<file path="src/rtl/parallel_in_pkg.sv">
// Shared constants for the memory-mapped parallel input port.
// Address map and status word bit positions.
package parallel_in_pkg;

  localparam logic [4:0] DATA_ADDR   = 5'h1F;
  localparam logic [4:0] STATUS_ADDR = 5'h1E;

  localparam int ST_NOT_EMPTY = 0;
  localparam int ST_FULL      = 1;
  localparam int ST_OVERFLOW  = 2;
  localparam int ST_COUNT_LSB = 3;
  localparam int ST_COUNT_W   = 3;

endpackage

</file>
<file path="src/rtl/sync_fifo.sv">
// Single-clock FIFO with occupancy count; a pop on empty is ignored and
// a push on full is accepted only when a pop frees a slot on the same edge.
module sync_fifo #(
  parameter int WIDTH = 8,
  parameter int DEPTH = 4
) (
  input  logic                     clk,
  input  logic                     rst_n,
  input  logic                     push,
  input  logic [WIDTH-1:0]         pushData,
  input  logic                     pop,
  output logic [WIDTH-1:0]         popData,
  output logic [$clog2(DEPTH):0]   count,
  output logic                     full,
  output logic                     empty
);

  localparam int AW = $clog2(DEPTH);

  logic [WIDTH-1:0] mem [DEPTH];
  logic [AW-1:0]    wr_ptr;
  logic [AW-1:0]    rd_ptr;
  logic             do_push;
  logic             do_pop;

  assign empty   = (count == '0);
  assign full    = (count == (AW+1)'(DEPTH));
  assign do_pop  = pop && !empty;
  assign do_push = push && (!full || do_pop);
  assign popData = mem[rd_ptr];

  always_ff @(posedge clk or negedge rst_n) begin
    if (!rst_n) begin
      wr_ptr <= '0;
      rd_ptr <= '0;
      count  <= '0;
    end else begin
      if (do_push) wr_ptr <= wr_ptr + 1'b1;
      if (do_pop)  rd_ptr <= rd_ptr + 1'b1;
      case ({do_push, do_pop})
        2'b10:   count <= count + 1'b1;
        2'b01:   count <= count - 1'b1;
        default: count <= count;
      endcase
    end
  end

  // Storage needs no reset: the pointers and count define what is valid.
  always_ff @(posedge clk) begin
    if (do_push) mem[wr_ptr] <= pushData;
  end

endmodule

</file>
<file path="src/rtl/parallel_in.sv">
// Parallel input port: synchronize and debounce the pin bus, queue each new
// stable value, and let the CPU drain the queue through a data/status map.
module parallel_in #(
  parameter int         WIDTH           = 8,
  parameter int         DEPTH           = 4,
  parameter int         DEBOUNCE_CYCLES = 4,
  parameter logic [4:0] DATA_ADDR       = parallel_in_pkg::DATA_ADDR,
  parameter logic [4:0] STATUS_ADDR     = parallel_in_pkg::STATUS_ADDR
) (
  input  logic             clk,
  input  logic             rst_n,
  input  logic [WIDTH-1:0] pinsIn,
  input  logic             re,
  input  logic [4:0]       address,
  output logic [WIDTH-1:0] readData,
  output logic             irq
);

  import parallel_in_pkg::*;

  localparam int CW = $clog2(DEBOUNCE_CYCLES + 1);
  localparam logic [CW-1:0] DB_MAX  = CW'(DEBOUNCE_CYCLES);
  localparam logic [CW-1:0] DB_LAST = CW'(DEBOUNCE_CYCLES - 1);

  logic [WIDTH-1:0]        sync_1;
  logic [WIDTH-1:0]        sync_val;
  logic [WIDTH-1:0]        candidate;
  logic [WIDTH-1:0]        committed;
  logic [CW-1:0]           db_cnt;
  logic                    stable;
  logic                    push;
  logic                    pop;
  logic                    overflow;
  logic                    set_ovf;
  logic                    data_rd;
  logic                    status_rd;
  logic [WIDTH-1:0]        head;
  logic [$clog2(DEPTH):0]  count;
  logic                    full;
  logic                    empty;
  logic [WIDTH-1:0]        status_word;

  // Stable fires only on the edge the counter climbs to its limit, so a
  // held value is offered for commit exactly once.
  assign stable    = (sync_val == candidate) && (db_cnt == DB_LAST);
  assign push      = stable && (candidate != committed);
  assign data_rd   = re && (address == DATA_ADDR);
  assign status_rd = re && (address == STATUS_ADDR);
  assign pop       = data_rd && !empty;
  assign set_ovf   = push && full && !pop;
  assign irq       = !empty;

  always_ff @(posedge clk or negedge rst_n) begin
    if (!rst_n) begin
      sync_1    <= '0;
      sync_val  <= '0;
      candidate <= '0;
      db_cnt    <= '0;
      committed <= '0;
    end else begin
      sync_1   <= pinsIn;
      sync_val <= sync_1;
      if (sync_val != candidate) begin
        candidate <= sync_val;
        db_cnt    <= '0;
      end else if (db_cnt != DB_MAX) begin
        db_cnt <= db_cnt + 1'b1;
      end
      if (push) committed <= candidate;
    end
  end

  sync_fifo #(
    .WIDTH (WIDTH),
    .DEPTH (DEPTH)
  ) u_fifo (
    .clk      (clk),
    .rst_n    (rst_n),
    .push     (push),
    .pushData (candidate),
    .pop      (pop),
    .popData  (head),
    .count    (count),
    .full     (full),
    .empty    (empty)
  );

  always_comb begin
    status_word = '0;
    status_word[ST_COUNT_LSB +: ST_COUNT_W] = ST_COUNT_W'(count);
    status_word[ST_OVERFLOW]  = overflow;
    status_word[ST_FULL]      = full;
    status_word[ST_NOT_EMPTY] = !empty;
  end

  always_ff @(posedge clk or negedge rst_n) begin
    if (!rst_n) begin
      overflow <= 1'b0;
      readData <= '0;
    end else begin
      if (set_ovf)        overflow <= 1'b1;
      else if (status_rd) overflow <= 1'b0;

      if (data_rd)        readData <= empty ? '0 : head;
      else if (status_rd) readData <= status_word;
      else if (re)        readData <= '0;
    end
  end

endmodule

</file>
<file path="config.mk">
export PLATFORM = ihp-sg13g2
export DESIGN_NAME = parallel_in
export DESIGN_NICKNAME = d
export VERILOG_FILES = /design/src/rtl/parallel_in_pkg.sv /design/src/rtl/sync_fifo.sv /design/src/rtl/parallel_in.sv
export SDC_FILE = /design/constraint.sdc
export NUM_CORES = 1
export LEC_CHECK = 0
export ABC_AREA = 1
export BUFFER_PORTS_ARGS = -buffer_cell sg13g2_buf_2
export CAP_MARGIN = 5
export CORE_MARGIN = 30
export CORE_UTILIZATION = 40
export DETAILED_ROUTE_END_ITERATION = 10
export SLEW_MARGIN = 30
export SYNTH_ARGS = -nofsm -noshare
export SYNTH_HDL_FRONTEND = slang
export SYNTH_HIERARCHICAL = 1
export SYNTH_SLANG_ARGS = --single-unit
</file>
<file path="constraint.sdc">
create_clock -name clk -period 1.6 [get_ports clk]
set_clock_uncertainty 0.2 [all_clocks]
set_input_delay 0.08 -clock clk [delete_from_list [all_inputs] [get_ports clk]]
set_output_delay 0.08 -clock clk [all_outputs]
set_load 0.02 [all_outputs]
</file>
# == Word level (Yosys, flattened, before mapping) ==
# Memory sizes are Yosys's and may differ from the RTL's.
# Cells that the tools add are included.
# classes
n_reduce_logical,18
n_eq_ne,10
n_mux,11
n_addsub,5
# op_table
cell,count
8-bit 2-to-1 mux,4
8-bit inequality test,2
5-bit == test (second input constant),2
1-bit logical AND,9
8-bit == test,1
3-bit by 1-bit adder with 3-bit output (second input constant),2
3-bit 2-to-1 mux,2
3-bit case mux with 2 select lines,1
2-bit nonzero test,3
2-bit by 1-bit adder with 2-bit output (second input constant),2
1-bit 2-to-1 mux,4
3-bit by 2-bit == test with 1-bit output (second input constant),1
3-bit == test (second input constant),1
1-bit zero test,3
3-bit zero test,1
3-bit inequality test (second input constant),1
3-bit nonzero test,1
3-bit by 1-bit subtractor with 3-bit output (second input constant),1
2-bit by 1-bit == test with 1-bit output (second input constant),1
2-bit == test (second input constant),1
1-bit logical OR,1
# word_totals
ff_bits,51
mem_bits_rw,32
memories,1
# mem_list
name,depth,width,rd,rd_ports_with_merged_regs,write_ports,line_no,text
u_fifo.mem,4,8,1,0,1,sync_fifo.sv:20,logic [WIDTH-1:0] mem [DEPTH];

# == Longest topological paths before layout ==
# logic_depth
word_depth,8
mapped_depth,15

# == By module ==
# Netlist, hierarchy kept.
# by_module_without_submodules
mod,seq_area_each_um2,n_inst,cells_each,area_per_inst_um2
sync_fifo,1910.6,1,206,3376.3
parallel_in,2155.5,1,175,3322.2

# == Worst setup path after synthesis ==
# No wires, ideal clock.
# synth_path
path_kind,flip-flop to flip-flop
start,register candidate[5]
end,memory u_fifo.mem[1][0]
setup_ns,0.127
synth_period_minus_slack_ns,1.571
slack_ns,0.029
arrival_ns,1.244
path_stages_with_launch,14
path_cell_list,dfrbpq_1 > xnor2_1 > nand2_1 > inv_1 > nand2_1 > nor2_1 > nand3_1 > buf_8 > inv_1 > nand2_2 > nor2_2 > nand2_2 > buf_8 > o21ai_1
# synth_via
elab_chain_len,6
elab_cells_between_ends,7
cone_classes,eq/ne: 2; mux: 2; reduce/logical: 3
# synth_lines
element,line_no,text
start: declaration,parallel_in.sv:27,logic [WIDTH-1:0] candidate;
start signal: assignment,parallel_in.sv:64,candidate <= sync_val;
8-bit == test,parallel_in.sv:45,assign stable = (sync_val == candidate) && (db_cnt == DB_LAST);
1-bit logical AND,parallel_in.sv:45,
1-bit logical AND *,parallel_in.sv:46,assign push = stable && (candidate != committed);
via push,parallel_in.sv:31,logic push;
1-bit logical AND *,sync_fifo.sv:29,assign do_push = push && (!full || do_pop);
1-bit 2-to-1 mux *,sync_fifo.sv:50,if (do_push) mem[wr_ptr] <= pushData;
1-bit 2-to-1 mux (implied by the code) *,sync_fifo.sv:50,
end: declaration,sync_fifo.sv:20,
# The timed path passes the listed nets; every way through them passes the cells marked *.

# == Final worst setup path ==
# layout_path
start,register candidate[4]
end,memory u_fifo.mem[0][5]
# Same word-level chain as after synthesis.

==> results.json <==
{
  "outcome": "complete, but fails checks",
  "violations": "hold timing, fanout limit",
  "drv_slew": 0,
  "finalCritPeriodShare": 0.939,
  "fp.dieH_um": 189,
  "crit_family": "simple AND/OR/NAND/NOR gates",
  "num_io_pins": 25,
  "drive_gt1_frac": 0.148,
  "die_area_um2": 35900,
  "die_w_um": 189,
  "cp_cell_sequence": "xnor2_1, inv_1, nor2_2, nand2_2, nor2_2, nand3_1, inv_1, nand2_2, inv_2, nand3_1, buf_4, o21ai_1",
  "clock_sinks": 83,
  "drt_first_pass_iters": 4,
  "cp.arrival_ns": 1.51,
  "worstMarginPinSlew_ns": 0.244,
  "grt_pass1_wl_mm": 17.5,
  "synth_seq_area_share": 0.607,
  "peakVddDrop_uv": 4120,
  "globalRouteOverflowTotal": 0,
  "clk_latency_ns": 0.34,
  "hold_path_class": "flop to flop",
  "path_clk_slew_ns": 0.04,
  "std_cell_rows": 34,
  "cp_max_fo": 8,
  "fin_util": 0.501,
  "critPathCaptureType": "flop",
  "postRouteAntennaNets": 0,
  "multi_input_area_um2": 2230,
  "syn2layout_area_growth_pct": 24.1,
  "synth_top_cells_by_area": "dfrbpq_1 61%, nand2_1 11%, o21ai_1 5.0%, xnor2_1 4.6%, nand3_1 2.8%",
  "vias": 2701,
  "cts_tree": "done",
  "synth_top_area_share": 0.607,
  "hpwl_mm": 8.11,
  "syn_area_per_cell_um2": 17.6,
  "max_slew_margin": 0.903,
  "required_ns": 1.61,
  "gp_congestion": 0.504,
  "drv_fanout": 1,
  "drcViolationCount": 0,
  "io_buffers": 24,
  "netlist_instances": 381,
  "startpoint_type": "flop",
  "tapCellCount": 0,
  "htree_levels": 4,
  "fin_nets": 533,
  "syn_area_um2": 6700,
  "cpMaxStageDelayCell": "dfrbpq_2",
  "crit_buf_inv": 4,
  "yosys.area.top_type": "dfrbpq_1",
  "cts_inserted_buffers": 17,
  "antenna_found_initial": 0,
  "grt_use_total": 0.0424,
  "grt_setup_unrepaired": "yes",
  "cts.path.max_buffers": 2,
  "timing.hold.ws_ns": -0.00178,
  "cts-root-buf": "buf_4",
  "path_class": "flop to flop",
  "yosysWarnings": 4,
  "diodes": 0,
  "drv_cap": 0,
  "grt_max_degree": 17,
  "core_region_area_um2": 16600,
  "first_global_vias": 2792,
  "vias_per_cell": 5.12,
  "drt_wl_total_mm": 10.8,
  "setup_viol": 0,
  "wire_per_inst_um": 20.4,
  "fmax_mhz": 665,
  "fillers": 955,
  "drtIter0Drc": 103,
  "finalCriticalPeriod_ns": 1.50,
  "cpPeakStageDelay_ns": 0.19,
  "powerDensity_nw_per_um2": 517,
  "pre_cts_ws_ns": -0.0354,
  "seqCellArea_um2": 4080,
  "total_leakage_power_nw": 564,
  "setup_ws_ns": 0.0973,
  "start_util": 0.404,
  "synth.distinct_cells": 22,
  "hold_viol_final": 1,
  "synth-seq-cells": 83
}
kinds of logic (layout without fill, tap and decap cells):
family,count (synthesis),in the layout,share of synthesized area
and+or+nand+nor,159,159,0.188
DFF,83,83,0.607
AOI/OAI and AO/OA,63,63,0.0874
buffers and inverters,50,166,0.0626
xor gates and xnor gates,25,25,0.0542
other,1,32,0.00108
registers in the layout, summed over array words and instances, names as in the netlist:
signal         cells
u_fifo/wr_ptr      2
db_cnt             3
u_fifo/mem        32
candidate          8
u_fifo/rd_ptr      2
u_fifo/count       3
overflow           1
readData           8
sync_1             8
sync_val           8
committed          8
worst register-to-register path: stages, from the launching register on:
cell	delay (ns)
dfrbpq_2	0.19
xnor2_1	0.10
inv_1	0.06
nor2_2	0.06
nand2_2	0.06
nor2_2	0.06
nand3_1	0.09
inv_1	0.07
nand2_2	0.07
inv_2	0.04
nand3_1	0.15
buf_4	0.14
o21ai_1	0.09
per-stage QoR:
stage / power (mW) / setup TNS, ns / area (um^2) / hold WS (ns) / instances
4_1_cts: 4.32 / 0 / 8210 / 0.00125 / 521
3_3_place_gp: 2.94 / 0 / 7240 / -0.0285 / 460
5_1_grt: 4.44 / -0.500 / 8310 / 0.00219 / 528
6_report: 4.30 / 0 / 8310 / -0.00178 / 528
3_5_place_dp: 2.94 / -0.0952 / 7240 / -0.0279 / 460
2_1_floorplan: 2.90 / 0 / 6920 / -0.0878 / 412
cell usage in the layout (no fill, tap or decap):
master and instances:
xor2_1 4, dfrbpq_1 75, buf_1 42, nor2_1 11
a22oi_1 8, nand3_1 21, nor3_2 2, buf_4 6
nand2_2 7, inv_2 2, buf_2 28, nand2b_1 2
dlygate4sd3_1 30, buf_8 16, o21ai_1 37, xnor2_1 21
a21oi_1 18, nor3_1 4, nor2_2 8, inv_8 1
dfrbpq_2 8, inv_1 41, nand2_1 100, nor2b_1 4
tiehi 32
cells in the mapped netlist:
library cell  instances
nor2b_1               4
buf_4                 2
nor3_1                5
a22oi_1               8
nand2_1             102
buf_8                 5
xor2_1                4
a21oi_1              18
nor2_1               14
nor3_2                1
buf_2                 2
tiehi                 1
buf_1                10
dfrbpq_1             83
inv_1                30
inv_8                 1
xnor2_1              21
nor2_2                5
nand3_1              21
nand2b_1              2
o21ai_1              37
nand2_2               5
layer usage:
metal	GRT usage	up-vias	wire length [um]
Metal5	0	-	0
Metal2	0.104	1141	5980
Metal4	0.000492	0	78
Metal3	0.0688	28	4730
Metal1	-	1532	-
timing repair:
item / in CTS / in global routing
setup endpoints to repair: 8 / 34
hold buffers: 30 / 0
pin swaps: 0 / 10
setup buffers: 1 / 7
gates resized for setup: 1 / 19
hold endpoints to repair: 41 / 0
power breakdown:
part	switching [mW]	internal [mW]
Combinational	0.0700	0.0766
Clock	0.546	0.778
Sequential	0.0126	2.81
Total	0.629	3.67
area by class of cell:
| type | instances | area share |
|---|---|---|
| clock inverters | 13 | 0.00851 |
| inverters | 31 | 0.0223 |
| multi-input cells | 247 | 0.268 |
| repair buffers | 105 | 0.135 |
| tie cells | 32 | 0.0279 |
| clock buffers | 17 | 0.0471 |
| flip-flops and latches | 83 | 0.491 |
worst paths after layout:
kind / to / start / cells past startpoint / slack [ns]
setup / recovery: u_fifo/mem[0][5]$_DFFE_PP_ / candidate[4]$_DFFE_PN0P_ / 12 / 0.1
hold / removal: sync_val[4]$_DFF_PN0_ / sync_1[4]$_DFF_PN0_ / 0 / -0.002
setup reg to reg: u_fifo/mem[0][5]$_DFFE_PP_ / candidate[4]$_DFFE_PN0P_ / 12 / 0.1
hold reg to reg: sync_val[4]$_DFF_PN0_ / sync_1[4]$_DFF_PN0_ / 0 / -0.002
max in group asynchronous: db_cnt[2]$_DFFE_PN0P_ / rst_n / 4 / 0.59
min in group asynchronous: u_fifo/count[2]$_DFFE_PN0P_ / rst_n / 2 / 0.15
No activity file was read; power rests on OpenSTA's default activity.
